[src/rtl/uart_rx_fifo.sv]
// uart_rx_fifo: memory-mapped 8N1 UART receiver with a byte FIFO.
// Serial input goes through a 2-flop synchroniser, a mid-bit sampling FSM
// and then a FIFO. The FIFO is popped through a combinational read port.
// Optional feature: define UART_PARITY_EN for even parity (8E1 framing).
// Without it the block is 8N1 only and PERR always reads 0.

module uart_rx_fifo #(
    parameter int unsigned CLK_FREQ   = 100_000_000,
    parameter int unsigned BAUD       = 9600,
    parameter int unsigned FIFO_DEPTH = 8,
    parameter logic [31:0] RXD_ADDR   = 32'h4000_0018,
    parameter logic [31:0] CON_ADDR   = 32'h4000_0020
) (
    input  logic        clk,
    input  logic        reset,
    input  logic        rd,
    input  logic        wr,
    input  logic [31:0] addr,
    input  logic [31:0] wdata,
    output logic [31:0] rdata,
    input  logic        UART_rxd,
    output logic        irqout
);

    localparam int unsigned DIV   = CLK_FREQ / BAUD;
    localparam int unsigned HALF  = DIV / 2;
    localparam int unsigned CNT_W = (DIV > 1) ? $clog2(DIV) : 1;
    localparam int unsigned AW    = $clog2(FIFO_DEPTH);
    localparam int unsigned PTR_W = AW + 1;

    localparam logic [2:0] S_IDLE   = 3'd0;
    localparam logic [2:0] S_START  = 3'd1;
    localparam logic [2:0] S_DATA   = 3'd2;
    localparam logic [2:0] S_PARITY = 3'd3;
    localparam logic [2:0] S_STOP   = 3'd4;
    localparam logic [2:0] S_BREAK  = 3'd5;

    logic [2:0]       state;
    logic [2:0]       state_nxt;
    logic             sync1;
    logic             sync2;
    logic             rxd_s;
    logic [CNT_W-1:0] cnt;
    logic [2:0]       bit_cnt;
    logic [7:0]       shift;

    logic             tick_c;
    logic             push_c;
    logic             ferr_set_c;
    logic             perr_set_c;

    logic [7:0]       mem [FIFO_DEPTH];
    logic [PTR_W-1:0] wptr;
    logic [PTR_W-1:0] rptr;
    logic             empty;
    logic             full;
    logic             pop_c;
    logic             push_ok_c;
    logic             ovr_set_c;
    logic             con_wr_c;

    logic             irq_en;
    logic             ovr;
    logic             ferr;
    logic             perr;

    logic             unused_wdata;
    assign unused_wdata = ^{wdata[31:5], wdata[0]};

    // Two-flop synchroniser; loads idle-high so reset release never looks like a start bit
    always_ff @(posedge clk) begin
        if (reset) begin
            sync1 <= 1'b1;
            sync2 <= 1'b1;
        end else begin
            sync1 <= UART_rxd;
            sync2 <= sync1;
        end
    end

    assign rxd_s = sync2;

    // FSM state register
    always_ff @(posedge clk) begin
        if (reset) begin
            state <= S_IDLE;
        end else begin
            state <= state_nxt;
        end
    end

`ifdef UART_PARITY_EN
    logic par_bad;
`endif

    // Next-state and per-cycle strobes: sample points, push, error sets
    always_comb begin
        state_nxt  = state;
        tick_c     = 1'b0;
        push_c     = 1'b0;
        ferr_set_c = 1'b0;
        perr_set_c = 1'b0;
        case (state)
            S_IDLE: begin
                if (!rxd_s) begin
                    state_nxt = S_START;
                end
            end
            S_START: begin
                if (cnt == CNT_W'(HALF - 1)) begin
                    tick_c    = 1'b1;
                    state_nxt = rxd_s ? S_IDLE : S_DATA;
                end
            end
            S_DATA: begin
                if (cnt == CNT_W'(DIV - 1)) begin
                    tick_c = 1'b1;
                    if (bit_cnt == 3'd7) begin
`ifdef UART_PARITY_EN
                        state_nxt = S_PARITY;
`else
                        state_nxt = S_STOP;
`endif
                    end
                end
            end
`ifdef UART_PARITY_EN
            S_PARITY: begin
                if (cnt == CNT_W'(DIV - 1)) begin
                    tick_c     = 1'b1;
                    perr_set_c = (rxd_s != ^shift);
                    state_nxt  = S_STOP;
                end
            end
`endif
            S_STOP: begin
                if (cnt == CNT_W'(DIV - 1)) begin
                    tick_c = 1'b1;
                    if (rxd_s) begin
`ifdef UART_PARITY_EN
                        push_c = ~par_bad;
`else
                        push_c = 1'b1;
`endif
                        state_nxt = S_IDLE;
                    end else begin
                        ferr_set_c = 1'b1;
                        state_nxt  = S_BREAK;
                    end
                end
            end
            S_BREAK: begin
                if (rxd_s) begin
                    state_nxt = S_IDLE;
                end
            end
            default: begin
                state_nxt = S_IDLE;
            end
        endcase
    end

    // Baud counter, bit counter and LSB-first shift register
    always_ff @(posedge clk) begin
        if (reset) begin
            cnt     <= '0;
            bit_cnt <= 3'd0;
            shift   <= 8'h00;
        end else begin
            if (state == S_IDLE || state == S_BREAK || tick_c) begin
                cnt <= '0;
            end else begin
                cnt <= cnt + CNT_W'(1);
            end
            if (state == S_IDLE) begin
                bit_cnt <= 3'd0;
            end else if (state == S_DATA && tick_c) begin
                bit_cnt <= bit_cnt + 3'd1;
            end
            if (state == S_DATA && tick_c) begin
                shift <= {rxd_s, shift[7:1]};
            end
        end
    end

`ifdef UART_PARITY_EN
    // Parity-failure marker for the frame in flight, cleared at each new frame
    always_ff @(posedge clk) begin
        if (reset) begin
            par_bad <= 1'b0;
        end else if (state == S_IDLE) begin
            par_bad <= 1'b0;
        end else if (perr_set_c) begin
            par_bad <= 1'b1;
        end
    end
`endif

    assign empty     = (wptr == rptr);
    assign full      = (wptr[AW] != rptr[AW]) && (wptr[AW-1:0] == rptr[AW-1:0]);
    assign pop_c     = rd && (addr == RXD_ADDR) && !empty;
    assign push_ok_c = push_c && (!full || pop_c);
    assign ovr_set_c = push_c && full && !pop_c;
    assign con_wr_c  = wr && (addr == CON_ADDR);

    // FIFO storage and pointers; pop takes effect before push in the same cycle
    always_ff @(posedge clk) begin
        if (reset) begin
            wptr <= '0;
            rptr <= '0;
            for (int unsigned i = 0; i < FIFO_DEPTH; i++) begin
                mem[i] <= 8'h00;
            end
        end else begin
            if (pop_c) begin
                rptr <= rptr + PTR_W'(1);
            end
            if (push_ok_c) begin
                mem[wptr[AW-1:0]] <= shift;
                wptr              <= wptr + PTR_W'(1);
            end
        end
    end

    // Status flags: a same-cycle set beats write-1-to-clear
    always_ff @(posedge clk) begin
        if (reset) begin
            irq_en <= 1'b0;
            ovr    <= 1'b0;
            ferr   <= 1'b0;
        end else begin
            if (con_wr_c) begin
                irq_en <= wdata[2];
            end
            ovr  <= ovr_set_c  | (ovr  & ~(con_wr_c & wdata[1]));
            ferr <= ferr_set_c | (ferr & ~(con_wr_c & wdata[3]));
        end
    end

`ifdef UART_PARITY_EN
    // Parity error flag
    always_ff @(posedge clk) begin
        if (reset) begin
            perr <= 1'b0;
        end else begin
            perr <= perr_set_c | (perr & ~(con_wr_c & wdata[4]));
        end
    end
`else
    logic unused_par;
    assign unused_par = ^{perr_set_c, wdata[4]};
    assign perr       = 1'b0;
`endif

    // Interrupt request, one cycle behind the status it reflects
    always_ff @(posedge clk) begin
        if (reset) begin
            irqout <= 1'b0;
        end else begin
            irqout <= irq_en & (~empty | ovr | ferr | perr);
        end
    end

    // Combinational read port for the MEM stage
    always_comb begin
        rdata = 32'h0;
        if (rd) begin
            if (addr == RXD_ADDR) begin
                rdata = {24'h0, empty ? 8'h00 : mem[rptr[AW-1:0]]};
            end else if (addr == CON_ADDR) begin
                rdata = {27'h0, perr, ferr, irq_en, ovr, ~empty};
            end
        end
    end

endmodule

[config.mk]
export PLATFORM = ihp-sg13g2
export DESIGN_NAME = uart_rx_fifo
export DESIGN_NICKNAME = d
export VERILOG_FILES = /design/src/rtl/uart_rx_fifo.sv
export SDC_FILE = /design/constraint.sdc
export NUM_CORES = 1
export LEC_CHECK = 0
export BUFFER_PORTS_ARGS = -buffer_cell sg13g2_buf_2
export CORE_ASPECT_RATIO = 0.5
export CORE_MARGIN = 20
export CORE_UTILIZATION = 45
export CTS_CLUSTER_SIZE = 6
export DETAILED_ROUTE_END_ITERATION = 6
export PLACE_DENSITY_LB_ADDON = 0.05
export SLEW_MARGIN = 10
export SYNTH_ARGS = -nofsm -noshare
export SYNTH_HDL_FRONTEND = slang
export SYNTH_SLANG_ARGS = --single-unit
[constraint.sdc]
create_clock -name clk -period 2.33 [get_ports clk]
set_input_delay 0.233 -clock clk [delete_from_list [all_inputs] [get_ports clk]]
set_output_delay 0.233 -clock clk [all_outputs]
set_load 0.02 [all_outputs]
[ihp-sg13g2_excerpts/config.mk]
# From ihp-sg13g2/config.mk (excerpt)
# The design's config.mk overrides what is set with ?=.
export DONT_USE_CELLS += \
sg13g2_lgcp_1 \
sg13g2_sighold \
sg13g2_slgcp_1 \
sg13g2_dfrbp_2
export CORE_MARGIN ?= 17.5
export PLACE_DENSITY ?= 0.65
export MIN_ROUTING_LAYER    ?= Metal2
export MAX_ROUTING_LAYER    ?= Metal5
[ihp-sg13g2_excerpts/tech.lef]
# From ihp-sg13g2/lef/sg13g2_tech.lef (excerpt)
LAYER Metal1
  TYPE ROUTING ;
  DIRECTION HORIZONTAL ;
  PITCH 0.42 ;
  WIDTH 0.16 ;
END Metal1
LAYER Metal2
  TYPE ROUTING ;
  DIRECTION VERTICAL ;
  PITCH 0.48 ;
  WIDTH 0.20 ;
END Metal2
LAYER Metal3
  TYPE ROUTING ;
  DIRECTION HORIZONTAL ;
  PITCH 0.42 ;
  WIDTH 0.20 ;
END Metal3
LAYER Metal4
  TYPE ROUTING ;
  DIRECTION VERTICAL ;
  PITCH 0.48 ;
  WIDTH 0.20 ;
END Metal4
LAYER Metal5
  TYPE ROUTING ;
  DIRECTION HORIZONTAL ;
  PITCH 0.42 ;
  WIDTH 0.20 ;
END Metal5
# From ihp-sg13g2/lef/sg13g2_stdcell.lef (excerpt)
SITE CoreSite
  CLASS CORE ;
  SIZE 0.48 BY 3.78 ;
END CoreSite
[ihp-sg13g2_excerpts/setRC.tcl]
# From ihp-sg13g2/setRC.tcl (excerpt)
# kohm/um and pF/um, for estimates until the routed wires are extracted.
set_layer_rc -layer Metal2 -resistance 2.53519E-03 -capacitance 1.69121E-04
set_layer_rc -layer Metal3 -resistance 1.54329E-03 -capacitance 1.82832E-04
set_layer_rc -layer Metal4 -resistance 6.31424E-04 -capacitance 1.66454E-04
set_layer_rc -layer Metal5 -resistance 6.84051E-04 -capacitance 8.57431E-05
set_wire_rc -signal -resistance 2.07259E-03 -capacitance 1.73072E-04
set_wire_rc -clock -resistance 2.48603E-03 -capacitance 1.44812E-04
[ihp-sg13g2_excerpts/cells.lib]
/* Parts of the Liberty data used for synthesis and timing (excerpt, values as in the source). It
   holds, for a selection of cell families, the type with the most total area after synthesis of the
   first run. It also covers part of the worst setup path after layout of the first run. Delay
   tables are given for some arcs of that path, cut to the rows and columns near its slews and
   loads. Of an arc's conditions, only those that set its delay on the path are kept. Everything
   else is left out. */
/* ihp-sg13g2/lib/sg13g2_stdcell_typ_1p20V_25C.lib */
library (sg13g2_stdcell_typ_1p20V_25C) {
  delay_model : table_lookup;
  capacitive_load_unit (1,pf);
  leakage_power_unit : "1pW";
  time_unit : "1ns";
  voltage_unit : "1V";
  nom_temperature : 25;
  nom_voltage : 1.2;
  operating_conditions (sg13g2_stdcell_typ_1p20V_25C) {
    process : 1;
    temperature : 25;
    voltage : 1.2;
  }
  lu_table_template (TIMING_DELAY_7x7ds1) {
    variable_1 : input_net_transition;
    variable_2 : total_output_net_capacitance;
  }
  cell (sg13g2_a21o_1) {
    area : 12.7008;
    pin (X) {
      direction : "output";
      function : "((A1*A2)+B1)";
      max_capacitance : 0.3;
      timing () {
        related_pin : "B1";
        timing_sense : positive_unate;
        timing_type : combinational;
        when : "(A1 * !A2)";
        cell_fall (TIMING_DELAY_7x7ds1) {
          index_1 ("0.0186, 0.0966");
          index_2 ("0.001, 0.0234");
          values ( \
            "0.0901402, 0.154753", \
            "0.12255, 0.187535" \
          );
        }
      }
    }
    pin (A1) {
      direction : "input";
      capacitance : 0.00271758;
    }
    pin (A2) {
      direction : "input";
      capacitance : 0.00280734;
    }
    pin (B1) {
      direction : "input";
      capacitance : 0.00263163;
    }
  }
  cell (sg13g2_buf_1) {
    area : 7.2576;
    cell_leakage_power : 110.317;
    pin (X) {
      direction : "output";
      function : "A";
      max_capacitance : 0.3;
      timing () {
        related_pin : "A";
        timing_sense : positive_unate;
        timing_type : combinational;
        cell_rise (TIMING_DELAY_7x7ds1) {
          index_1 ("0.0966, 0.174");
          index_2 ("0.039, 0.0648, 0.108, 0.18");
          values ( \
            "0.192875, 0.26469, 0.385024, 0.585176", \
            "0.214343, 0.286279, 0.406452, 0.606907" \
          );
        }
      }
    }
    pin (A) {
      direction : "input";
      capacitance : 0.00226339;
    }
  }
  cell (sg13g2_dfrbpq_1) {
    area : 48.9888;
    cell_leakage_power : 510.516;
    pin (Q) {
      direction : "output";
      function : "IQ";
      max_capacitance : 0.3;
    }
    pin (CLK) {
      direction : "input";
      capacitance : 0.00276968;
    }
    pin (D) {
      direction : "input";
      capacitance : 0.00141962;
    }
    pin (RESET_B) {
      direction : "input";
      capacitance : 0.00508666;
    }
    ff (IQ,IQN) {
      clear : "RESET_B'";
      clocked_on : "CLK";
      next_state : "D";
    }
  }
  cell (sg13g2_mux2_1) {
    area : 18.144;
    cell_leakage_power : 246.339;
    pin (X) {
      direction : "output";
      function : "(!S*A0)+(S*A1)";
      max_capacitance : 0.3;
      timing () {
        related_pin : "S";
        timing_sense : negative_unate;
        timing_type : combinational;
        when : "(A0 * !A1)";
        cell_fall (TIMING_DELAY_7x7ds1) {
          index_1 ("0.174, 0.3294");
          index_2 ("0.001, 0.0234");
          values ( \
            "0.193266, 0.259153", \
            "0.223782, 0.289763" \
          );
        }
      }
    }
    pin (A0) {
      direction : "input";
      capacitance : 0.00278055;
    }
    pin (A1) {
      direction : "input";
      capacitance : 0.00288461;
    }
    pin (S) {
      direction : "input";
      capacitance : 0.00505031;
    }
  }
  cell (sg13g2_nand3_1) {
    area : 9.072;
    pin (Y) {
      direction : "output";
      function : "!(A*B*C)";
      max_capacitance : 0.3;
      timing () {
        related_pin : "C";
        timing_sense : negative_unate;
        timing_type : combinational;
        cell_fall (TIMING_DELAY_7x7ds1) {
          index_1 ("0.0186, 0.0966, 0.174");
          index_2 ("0.001, 0.0234, 0.039, 0.0648");
          values ( \
            "0.0571511, 0.192513, 0.285443, 0.439264", \
            "0.0828929, 0.223763, 0.317191, 0.471129", \
            "0.099889, 0.250183, 0.344842, 0.499122" \
          );
        }
      }
    }
    pin (A) {
      direction : "input";
      capacitance : 0.00287977;
    }
    pin (B) {
      direction : "input";
      capacitance : 0.00300949;
    }
    pin (C) {
      direction : "input";
      capacitance : 0.00297917;
    }
  }
  cell (sg13g2_nor2b_1) {
    area : 9.072;
    cell_leakage_power : 130.258;
    pin (Y) {
      direction : "output";
      function : "!(A+!B_N)";
      max_capacitance : 0.3;
    }
    pin (A) {
      direction : "input";
      capacitance : 0.00292348;
    }
    pin (B_N) {
      direction : "input";
      capacitance : 0.00226593;
    }
  }
  cell (sg13g2_nor4_2) {
    area : 21.7728;
    pin (Y) {
      direction : "output";
      function : "!(A+B+C+D)";
      max_capacitance : 0.6;
      timing () {
        related_pin : "C";
        timing_sense : negative_unate;
        timing_type : combinational;
        cell_rise (TIMING_DELAY_7x7ds1) {
          index_1 ("0.0186, 0.0966");
          index_2 ("0.001, 0.0468");
          values ( \
            "0.0914896, 0.366506", \
            "0.115165, 0.392629" \
          );
        }
      }
    }
    pin (A) {
      direction : "input";
      capacitance : 0.00575888;
    }
    pin (B) {
      direction : "input";
      capacitance : 0.00571716;
    }
    pin (C) {
      direction : "input";
      capacitance : 0.00567206;
    }
    pin (D) {
      direction : "input";
      capacitance : 0.00553397;
    }
  }
}
## After elaboration in Yosys (flattened, before gate mapping)

Memory sizes are Yosys's and may differ from the RTL's. A register that Yosys moved wholly into a read port is not among the register bits.
Cells that the tools add are included.

- RAM bits: 64
- Bits of input ports: 69
- Memories kept: 1
- Bits in registers: 42
- Word-level logic and storage cells: 99

Memories:

| memory | depth | bits a word | read ports | clocked after memory_dff | write ports | line | RTL |
|---|---|---|---|---|---|---|---|
| mem | 8 | 8 | 1 | 1 | 8 | 52 | `logic [7:0] mem [FIFO_DEPTH];` |

- Reductions and logical operators: 20
- Add/sub/neg operators: 4
- Multiplexer cells: 32
- Bitwise gates (word level): 12
- Equality and inequality tests: 18

Operator list:

| kind | number |
|---|---|
| 32-bit by 31-bit == test with 1-bit output (second input constant) | 2 |
| 8-bit two-way mux | 4 |
| 3-bit two-way mux | 10 |
| 3-bit case mux with 5 select lines | 1 |
| 14-bit by 1-bit adder with 14-bit output (second input constant) | 1 |
| 14-bit by 13-bit == test with 1-bit output (second input constant) | 1 |
| 14-bit == test (second input constant) | 1 |
| 1-bit two-way mux | 14 |
| 2-bit != test (second input constant) | 6 |
| 3-bit == test (second input constant) | 3 |
| 4-bit by 1-bit adder with 4-bit output (second input constant) | 2 |
| 1-bit logical AND | 8 |
| 8-bit OR reduction | 1 |
| 6-bit AND reduction | 1 |
| 2-bit OR reduction | 3 |
| 1-bit bitwise AND | 5 |
| 4-bit == test | 1 |
| 4-bit two-way mux | 1 |
| 1-bit bitwise OR | 4 |
| 3-bit by 1-bit adder with 3-bit output (second input constant) | 1 |
| 3-bit by 1-bit == test with 1-bit output (second input constant) | 1 |
| 3-bit by 2-bit == test with 1-bit output (second input constant) | 1 |
| 3-bit == test | 1 |
| 1-bit logical NOT | 3 |
| other kinds (6) | 10 |

## Longest topological paths before layout

Gate-level depths: netlist of the first run.

- Word-level depth: 10
- Depth in mapped cells: 10
- Depth with buffers taken out: 6

## Worst setup path before layout of the first run

OpenSTA, ideal clock, no wires.

- Path kind: in2reg
- Start point: in addr[22]
- End point: mem mem[0][1]
- Stages: 7
- Data arrival time: 1,370 ps
- Path buffers: 1
- Setup time: 122 ps
- Setup slack: 838 ps
- Cells stage by stage: nor4_2 nand4_1 or3_1 a21o_1 nor4_2 buf_2 mux2_1

RTL lines:

| element | line | RTL |
|---|---|---|
| from (decl) | 18 | `input logic [31:0] addr,` |
| to (decl) | 52 |  |

## Cells and area after synthesis of the first run, for the excerpt's cell types

Cells by type:

| cell | number | area (um^2) |
|---|---|---|
| dfrbpq_1 | 109 | 5,339.8 |
| mux2_1 | 66 | 1,197.5 |
| nor2b_1 | 83 | 753.0 |
| buf_1 | 57 | 413.7 |
| nor4_2 | 9 | 196.0 |
| nand3_1 | 16 | 145.2 |
| a21o_1 | 2 | 25.4 |
| types not in the excerpt (27) | 232 | 2,699.8 |
| all cells | 574 | 10,770.2 |

## Cell delays on the worst setup path of the routed design of the first run

Extracted parasitics: loads include the wires, and delays are computed at the effective capacitance, not at the whole load.

- Path kind: reg2reg
- Clock arrival at the launching flip-flop: 0.2939 ns

Arcs:

| cell | pins | transitions | input wire delay (ns) | input slew (ns) | fanout | load capacitance (pF) | arc delay (ns) |
|---|---|---|---|---|---|---|---|
| dfrbpq_1 | CLK to Q | rise to rise | 0.0000 | 0.0300 | 4 | 0.0212 | 0.2207 |
| and4_1 | D to X | rise to rise | 0.0002 | 0.0934 | 5 | 0.0247 | 0.2533 |
| nand3_1 | C to Y | rise to fall | 0.0003 | 0.1183 | 7 | 0.0335 | 0.2915 |
| or3_1 | A to X | fall to fall | 0.0006 | 0.2922 | 3 | 0.0133 | 0.2432 |
| a21o_1 | B1 to X | fall to fall | 0.0001 | 0.0691 | 4 | 0.0215 | 0.1703 |
| nor4_2 | C to Y | fall to rise | 0.0004 | 0.0830 | 1 | 0.0044 | 0.1319 |
| buf_1 | A to X | rise to rise | 0.0000 | 0.1035 | 8 | 0.0663 | 0.2696 |
| mux2_1 | S to X | rise to fall | 0.0002 | 0.2738 | 1 | 0.0040 | 0.2217 |

- Data arrival time: 2.0978 ns
- Required time: 2.5032 ns
- Setup slack: 0.4053 ns

==> results.cfg, run 1 <==
[outcome]
status = complete, but fails checks
violations = fanout limit

[flow_run]
cap_violations = 0

[cts]
ctsHoldBuffers = 0
cts-root-buf = buf_8
cts_max_path_buffers = 2
insertion_delay_ns = 0.30
clk_pin_slew_ns = 0.03
ctsHtreeMaxLevel = 4
cts_resized = 0
post-cts-setup-buffers = 0
cts_tree = done
cts_made_buffers = 17
cts_sinks = 109

[route]
wl_um = 18460
routed_via_density = 5.466
ant_nets = 0
drt-metal2-wl_um = 10400
wl_metal3_um = 7879
avgRoutedWirePerCell_um = 25.08
drt-initial-drc-count = 119
metal4WireLength_um = 180
vias = 4023
drc_errors = 0
first_pass_iters = 6

[yosys]
yosysSeqAreaShare = 0.4958
synth_cell_types = 34
ys_ff_latch = 109
synth_ff_type = dfrbpq_1
netlist_area_um2 = 10770
syn_inst = 574
yosysWarnings = 1
synth.avg_cell_area_um2 = 18.76

[power]
power.internal_mw = 3.590
swShare = 0.1443
irDropWorstVdd_mv = 4.224
pwr_density_cell_nw_per_um2 = 333.4
seq_power_share = 0.604
combPwrFrac = 0.023
power_switching_mw = 0.6053
p_clk_frac = 0.373
leakagePower_nw = 727.8

[global_routing]
overflow = 0
grt_max_degree = 17
grt_pass1_wl_um = 29020
globalRouteTotalUtil = 0.06584
antenna_found_initial = 0
grt_pass1_vias = 4417

[setup_path]
cp_cell_sequence = and4_1, nand3_1, or3_1, a21o_1, nor4_2, buf_1, mux2_1
ff2ff_path_depth = 7
cp_data_required_time_ns = 2.50
worstSetupStartpoint = cnt[3]
cpPeakStageDelay_ns = 0.29
reg2reg_slack_ns = 0.41
critical_path.endpoint = mem[0][0]
critPathLaunchType = register
cp_num_cells = 7
reg2reg_from = cnt[3]
crit_slowest_cell = nand3_1
path_delay_family = simple AND/OR/NAND/NOR gates
path_class = reg -> reg
r2r_end = mem[0][0]
critical_path_arrival_ns = 2.10
path_max_fanout = 8
end_kind = register
path_buf_inv = 1

[timing]
setup-violations-final = 0
finalSetupTns_ns = 0
drv_slew = 0
rsz0062_at_grt = false
timing.final.crit_share = 0.8261
fin_crit_ns = 1.925
drv_fanout = 1
finalHoldViolCount = 0
hold_slack_ns = 0.1107
max_freq_mhz = 519.6
max_slew_margin = 0.8225
fin_ws_ns = 0.4053
finClkSkew_ns = 0.009265
worst_pin_slew_ns = 0.4450

[floorplan]
std_cell_rows = 28
coreArea_um2 = 23120
start_util = 0.4659
tap_cells = 0
io_pins = 102
die_w_um = 258.8
die-area_um2 = 38660
die_y_um = 149.4

[place]
dp_hpwl_um = 14460
place.gp.congestion = 0.4787
port_buffers = 48
dp_slack_ns = 0.4112

[min_path]
hold_path_class = in -> reg

[layout]
multi_input_area_um2 = 4752
flow.area_growth_from_synthesis_pct = 16.86
num_antenna_cells = 0
fillers = 1222
drive_gt1_frac = 0.1073
seq_area_um2 = 5340
final_nets = 804
## worst min-delay path by stage
stage                   from      to  depth (start not counted)
detailed placement     sync1   rxd_s                          1
floorplan             irq_en  irqout                          2
global route        UART_rxd   sync1                          2
finish              UART_rxd   sync1                          2
global placement       sync1   rxd_s                          1
CTS                 UART_rxd   sync1                          2
## per-layer routing
| metal | track usage | vias to the layer above | part of all wire |
|---|---|---|---|
| Metal4 | 0 | 0 | 0.0098 |
| Metal2 | 0.1675 | 1756 | 0.56 |
| Metal3 | 0.1033 | 39 | 0.43 |
| Metal1 | - | 2228 | - |
| Metal5 | 0 | - | 0 |
## kinds of logic (layout without fill, tap and decap cells)
logic type | count (synthesis) | in the layout | share of synthesized area
XOR/XNOR | 27 | 27 | 0.03639
flip-flops | 109 | 109 | 0.4958
AND/OR/NAND/NOR | 227 | 227 | 0.1995
AO/OA/AOI/OAI | 43 | 43 | 0.03756
multiplexers | 82 | 82 | 0.1678
other | 2 | 133 | 0.001348
buffers and inverters | 84 | 115 | 0.06166
## cells in the final DEF, fill, tap and decap left out, types with 5 or more instances in the layout
master      n
dfrbpq_1  109
nand2_1    30
buf_2      50
buf_1      36
tiehi     109
xnor2_1     9
nor2b_1    83
nor2_1     38
xor2_1     18
mux2_1     66
tielo      24
nand3_1    16
nor4_1     12
inv_1      12
nand4_1    13
buf_16     16
nor4_2      9
or2_1       5
nor3_1      5
mux4_1     16
o21ai_1    13
a21oi_1    26
## per-stage QoR
step           area (um^2)  instances  total power, mW    util
3_3_place_gp         11820        716            2.648  0.5114
3_5_place_dp         11820        716            2.648  0.5114
4_1_cts              12590        736            4.226  0.5445
6_report             12590        736            4.196  0.5445
5_1_grt              12590        736            4.306  0.5445
2_1_floorplan        11720        705            2.622       -
## power by group through the flow
stage | Combinational, mW | Clock (mW) | Sequential (mW)
after global placement | 0.0899 | 0 | 2.56
after CTS | 0.0905 | 1.60 | 2.53
final | 0.0946 | 1.57 | 2.53
after detailed placement | 0.0904 | 0 | 2.56
after floorplan | 0.0649 | 0 | 2.56
after global routing | 0.108 | 1.67 | 2.53
## registers in the layout, indices dropped and copies added (netlist names), named ones only
name     cells
mem         64
rptr         4
shift        8
ferr         1
state        3
wptr         4
rxd_s        1
ovr          1
bit_cnt      3
irq_en       1
irqout       1
cnt         14
sync1        1
## final cells by class
cell class,instances,share of cell area
inverter,9,0.003892
multi-input combinational,379,0.3775
timing repair buffer,86,0.05680
tie,133,0.07669
clock inverter,3,0.001297
clock buffer,17,0.05954
sequential,109,0.4242
## cell usage after synthesis, types with 11 or more instances
cell	instances	share of area
dfrbpq_1	109	0.50
nor2b_1	83	0.070
mux2_1	66	0.11
buf_1	57	0.038
nor2_1	38	0.026
nand2_1	30	0.020
a21oi_1	26	0.022
xor2_1	18	0.024
mux4_1	16	0.057
nand3_1	16	0.013
nand4_1	13	0.013
o21ai_1	13	0.011
nor4_1	12	0.012
buf_2	11	0.0093
## worst register-to-register path, stage delays in order (launching register included)
cell and delay (ns):
dfrbpq_1 0.22, and4_1 0.25, nand3_1 0.29, or3_1 0.24, a21o_1 0.17, nor4_2 0.13
buf_1 0.27, mux2_1 0.22
Note: power is estimated with default switching activity, not from simulation.
==> inputs of run 2 (changes only) <==
--- a/config.mk
+++ b/config.mk
@@ -5,6 +5,7 @@
 export SDC_FILE = /design/constraint.sdc
 export NUM_CORES = 1
 export LEC_CHECK = 0
+export ABC_AREA = 1
 export BUFFER_PORTS_ARGS = -buffer_cell sg13g2_buf_2
 export CORE_ASPECT_RATIO = 0.5
 export CORE_MARGIN = 20
==> constraint.sdc (replaced) <==
create_clock -name clk -period 1.68 [get_ports clk]
set_input_delay 0.168 -clock clk [delete_from_list [all_inputs] [get_ports clk]]
set_output_delay 0.168 -clock clk [all_outputs]
set_load 0.02 [all_outputs]
==> run 2 against run 1 <==
The flow still finishes with violations (fanout limit). Clock power is 38% higher. Register-to-register slack lost 0.38 ns. Combinational power rose to 3.7 times the previous value. Worst hold slack lost 0.079 ns. Global-route usage is 0.38 points higher.
==> results.cfg, run 2 <==
[timing]
finClkSkew_ns = 0.008270
hold_slack_ns = 0.03161
fin_crit_ns = 1.652
setup-violations-final = 0
finalHoldViolCount = 0
max_slew_margin = 0.8731
rsz0062_at_grt = true
drv_fanout = 1
max_freq_mhz = 605.4
drv_slew = 0
timing.final.crit_share = 0.9832
worst_pin_slew_ns = 0.3181

[route]
ant_nets = 0
first_pass_iters = 4
metal4WireLength_um = 235
drt-initial-drc-count = 241
wl_um = 20440
drt-metal2-wl_um = 10820
vias = 4902
drc_errors = 0
wl_metal3_um = 9382
avgRoutedWirePerCell_um = 21.69
routed_via_density = 5.204

[yosys]
synth_top_cell_by_area = dfrbpq_1
synth.avg_cell_area_um2 = 14.55
yosysWarnings = 1
synth.area.top_cells = dfrbpq_1 (49%), nand3_1 (8.2%), nand2_1 (7.6%)
synth_common_cells = nand2_1 (114), dfrbpq_1 (109), nand3_1 (98)
ys_ff_latch = 109
synth_top_area_frac = 0.4926
yosysSeqAreaShare = 0.4926
netlist_area_um2 = 10840
synth_cell_types = 32
syn_inst = 745
synth_ff_type = dfrbpq_1
synth_most_common_cell = nand2_1

[floorplan]
std_cell_rows = 28
tap_cells = 0
start_util = 0.4680
die_y_um = 149.8
io_pins = 102
die-area_um2 = 38860
die_w_um = 259.5
coreArea_um2 = 23170

[setup_path]
critical_path_arrival_ns = 1.84
cp_common_cell = buf_1
path_class = reg -> reg
path_max_fanout = 6
cpPeakStageDelay_ns = 0.23
path_buf_inv = 12
cp_cell_sequence = xnor2_1, nand2_2, nor3_2, buf_1, buf_1, buf_1, buf_1, buf_1, buf_1, buf_1, buf_1, buf_1, buf_1, buf_1, buf_1, nand3_1, and3_1
cp_data_required_time_ns = 1.87
cp_num_cells = 17
path_delay_family = buffers and inverters
ff2ff_path_depth = 17
crit_slowest_cell = dfrbpq_2
critPathLaunchType = register
end_kind = register

[global_routing]
grt_pass1_vias = 4955
antenna_found_initial = 0
overflow = 0
grt_max_degree = 17
grt_pass1_wl_um = 31410
globalRouteTotalUtil = 0.06962

[place]
port_buffers = 48
dp_hpwl_um = 16230
place_area_um2 = 11970
place.gp.congestion = 0.5380

[flow_run]
cap_violations = 0

[cts]
cts_tree = done
cts_made_buffers = 17
cts-root-buf = buf_8
cts_sinks = 109
ctsHtreeMaxLevel = 4
cts_max_path_buffers = 2
insertion_delay_ns = 0.30
clk_pin_slew_ns = 0.03

[outcome]
violations = fanout limit
status = complete, but fails checks

[layout]
largest_register_ff_count = 64
post-route-util = 0.5562
final_area_um2 = 12880
final_cell_mix = nand2_1 (113), tiehi (109), dfrbpq_1 (107), nand3_1 (98), inv_1 (63)
final_common_cell = nand2_1
fillers = 1345
reg_top3 = mem: 64 flops, cnt: 14 flops, shift: 8 flops
final_nets = 1010
flow.area_growth_from_synthesis_pct = 18.85
drive_gt1_frac = 0.1380
num_antenna_cells = 0
regMostFlops = mem

[min_path]
hold_path_class = in -> reg
hold_depth = 2

[power]
leakagePower_nw = 688.3
pwr_density_cell_nw_per_um2 = 475.0
irDropWorstVdd_mv = 8.560
-- run 2: cell count changes in the layout (fill, tap and decap cells not counted), sizes merged, moves of 25 or more --
cell    change
inv        +57
nand3      +82
o21ai      +42
nand2      +93
mux2       -66
nor2b      -76
nand2b     +35
nor3       +25
buf        +30
-- run 2: path summary, 6_finish.rpt --
check / start / end / slack, ns
max: wptr[2] / irqout / 0.03
max reg2reg: wptr[2] / irqout / 0.03
min: UART_rxd / sync1 / 0.03
min reg2reg: sync1 / rxd_s / 0.27
-- run 2: worst register-to-register path, delay by kind of cell (launching register included) --
kind	cells	stage delay (ns)
flip-flops	1	0.23
AND/OR/NAND/NOR	4	0.38
buffers and inverters	12	0.81
XOR/XNOR	1	0.11
-- run 2: kinds of logic after synthesis --
family	count (synthesis)	share of synthesized area
flops	109	0.4926
xor+xnor	6	0.008033
other cells	2	0.001339
compound gates	116	0.1033
buf+inv	136	0.09490
simple gates	376	0.2999
-- run 2: what timing repair did --
action	in CTS	in global routing
resized for setup	3	12
endpoints found under the hold margin	0	0
hold buffers	0	0
endpoints found under the setup margin	7	16
setup buffers	0	15
cloned	0	0
pin swaps	0	2
-- run 2: metrics by stage --
| step | TNS [ns] | total power, mW | worst slack, ns | cells |
|---|---|---|---|---|
| 6_report | 0 | 6.120 | 0.02821 | 942 |
| 5_1_grt | -0.08449 | 6.296 | -0.08310 | 942 |
| 4_1_cts | -0.0005067 | 6.164 | -0.0005067 | 927 |
| 3_5_place_dp | 0 | 3.970 | 0.09317 | 907 |
| 3_3_place_gp | 0 | 3.966 | 0.09890 | 907 |
| 2_1_floorplan | 0 | 3.887 | 0.3772 | 876 |
-- run 2: power breakdown --
group / internal, mW / total [mW] / switching (mW)
Combinational: 0.112 / 0.346 / 0.234
Sequential: 3.57 / 3.60 / 0.0284
Clock: 1.43 / 2.17 / 0.743
Total: 5.11 / 6.12 / 1.01
-- run 2: area by class of cell --
class | count | area [um^2] | share of cell area
sequential | 109 | 5343 | 0.4147
tie | 133 | 965.3 | 0.07492
timing repair buffer | 116 | 978.0 | 0.07590
inverter | 66 | 370.1 | 0.02873
clock inverter | 3 | 16.33 | 0.001267
clock buffer | 17 | 749.3 | 0.05816
multi-input combinational | 498 | 4462 | 0.3463
-- run 2: routing by layer --
metal | share of wire | track usage | vias up
Metal1 | - | - | 2745
Metal2 | 0.53 | 0.1666 | 2109
Metal3 | 0.46 | 0.1174 | 48
Metal4 | 0.011 | 0.0008149 | 0
Metal5 | 0 | 0 | -
==> inputs of run 3 (changes only) <==
--- a/config.mk
+++ b/config.mk
@@ -5,7 +5,6 @@
 export SDC_FILE = /design/constraint.sdc
 export NUM_CORES = 1
 export LEC_CHECK = 0
-export ABC_AREA = 1
 export BUFFER_PORTS_ARGS = -buffer_cell sg13g2_buf_2
 export CORE_ASPECT_RATIO = 0.5
 export CORE_MARGIN = 20
==> run 3 against run 2 <==
Via count decreased by 17%. Clock-buffer cell count stayed put. Sequential power decreased by 2%. Die area decreased by 0.51%. Worst hold slack about the same. The flow still finishes with violations (fanout limit). Register-to-register slack improved by 0.09 ns. First-iteration DRC count fell by 44%. Fmax grew 4.0%. Combinational power fell by 61%. Power is 5.0% lower. Clock power about the same.
==> results.cfg, run 3 (synthesis results as in run 1) <==
[outcome]
status = complete, but fails checks
violations = fanout limit

[layout]
largest_register_ff_count = 64
final_nets = 818
reg_top3 = mem: 64 flops, cnt: 14 flops, shift: 8 flops
flow.area_growth_from_synthesis_pct = 18.80
regMostFlops = mem
drive_gt1_frac = 0.1280
fillers = 1261
post-route-util = 0.5535
final_common_cell = tiehi
instances_no_fill = 750
final_cell_mix = tiehi (109), dfrbpq_1 (108), nor2b_1 (83), mux2_1 (66), buf_2 (56)
num_antenna_cells = 0

[route]
avgRoutedWirePerCell_um = 24.75
metal4WireLength_um = 167
wl_metal3_um = 7780
ant_nets = 0
routed_via_density = 5.432
drt-initial-drc-count = 134
drt-metal2-wl_um = 10620
drc_errors = 0
first_pass_iters = 4
wl_um = 18560
highest_layer = Metal4
vias = 4074

[setup_path]
reg2reg_from = cnt[8]
cp_data_required_time_ns = 1.51
cp_common_cell = buf_2
path_max_fanout = 8
crit_slowest_cell = nor3_2
path_class = in -> out
reg2reg_slack_ns = 0.12
cpPeakStageDelay_ns = 0.20
cp_cell_sequence = buf_2, nor4_2, nand4_1, buf_1, nor3_2, nand2b_1, buf_2, o21ai_1, buf_2
end_kind = output pin
critical_path_arrival_ns = 1.42
worstSetupStartpoint = addr[28]
critPathLaunchType = input pin

[floorplan]
die_y_um = 149.4
std_cell_rows = 28
die-area_um2 = 38660
die_w_um = 258.8
io_pins = 102
tap_cells = 0
start_util = 0.4659
coreArea_um2 = 23120

[timing]
timing.final.crit_share = 0.9458
drv_slew = 0
worst_pin_slew_ns = 0.3100
setup-violations-final = 0
finalHoldViolCount = 0
max_freq_mhz = 629.4
drv_fanout = 1
max_slew_margin = 0.8764
fin_crit_ns = 1.589
finClkSkew_ns = 0.006772

[cts]
cts_made_buffers = 17
ctsHtreeMaxLevel = 4
cts_tree = done
cts_max_path_buffers = 2
clk_pin_slew_ns = 0.03
ctsHoldBuffers = 0
cts_sinks = 109
cts-root-buf = buf_8
insertion_delay_ns = 0.30

[power]
leakagePower_nw = 705.9
pwr_density_cell_nw_per_um2 = 454.5
irDropWorstVdd_mv = 6.415

[global_routing]
overflow = 0
grt_pass1_vias = 4422
globalRouteTotalUtil = 0.06642
grt_max_degree = 17
grt_pass1_wl_um = 29400
antenna_found_initial = 0

[place]
port_buffers = 48
dp_hpwl_um = 14320
place.gp.congestion = 0.4793
dp.cells = 727

[min_path]
hold_path_class = in -> reg
hold_path_startpoint = UART_rxd

[flow_run]
cap_violations = 0
run 3: repair_timing:
item | CTS | global route
gates resized for setup | 1 | 10
endpoints found under the setup margin | 7 | 59
pin swaps | 0 | 3
setup buffers | 0 | 3
run 3: final timing paths:
path,depth (start not counted),to
worst max-delay path,9,rdata[1]
worst max register to register,8,mem[1][0]
worst min-delay path,2,sync1
worst min register to register,1,rxd_s
run 3: cell type report:
cell class / count / area (um^2) / area share
multi-input cells: 379 / 4763 / 0.3722
tie cells: 133 / 965.3 / 0.07544
flip-flops and latches: 109 / 5342 / 0.4175
clock inverters: 3 / 16.33 / 0.001276
clock buffers: 17 / 749.3 / 0.05857
inverters: 9 / 48.99 / 0.003829
repair buffers: 100 / 910.8 / 0.07119
run 3: metrics by stage:
stage / total power [mW] / hold slack [ns] / setup WS (ns) / area [um^2] / TNS, ns
after floorplan: 3.636 / 0.2643 / 0.2343 / 11720 / 0
after global placement: 3.674 / 0.2697 / 0.06711 / 11950 / 0
after detailed placement: 3.675 / 0.2736 / 0.04925 / 11950 / 0
after CTS: 5.858 / 0.01337 / 0.005208 / 12730 / 0
after global routing: 5.971 / 0.01056 / -0.004697 / 12800 / -0.004697
final: 5.815 / 0.03130 / 0.09113 / 12800 / 0
run 3: worst max-delay path: cells and delay by family:
| family | cells | cell delay [ns] |
|---|---|---|
| AND/OR/NAND/NOR | 4 | 0.63 |
| buffers and inverters | 4 | 0.48 |
| AO/OA/AOI/OAI | 1 | 0.14 |
run 3: layer usage:
metal,vias to the layer above,track usage
Metal1,2261,-
Metal4,0,0
Metal5,-,0
Metal2,1774,0.1694
Metal3,39,0.1038
run 3: report_power, final:
group	internal [mW]	total (mW)	switching [mW]
logic	0.0372	0.134	0.0965
registers	3.51	3.51	0.00294
clock network	1.43	2.17	0.735
total	4.98	5.81	0.834
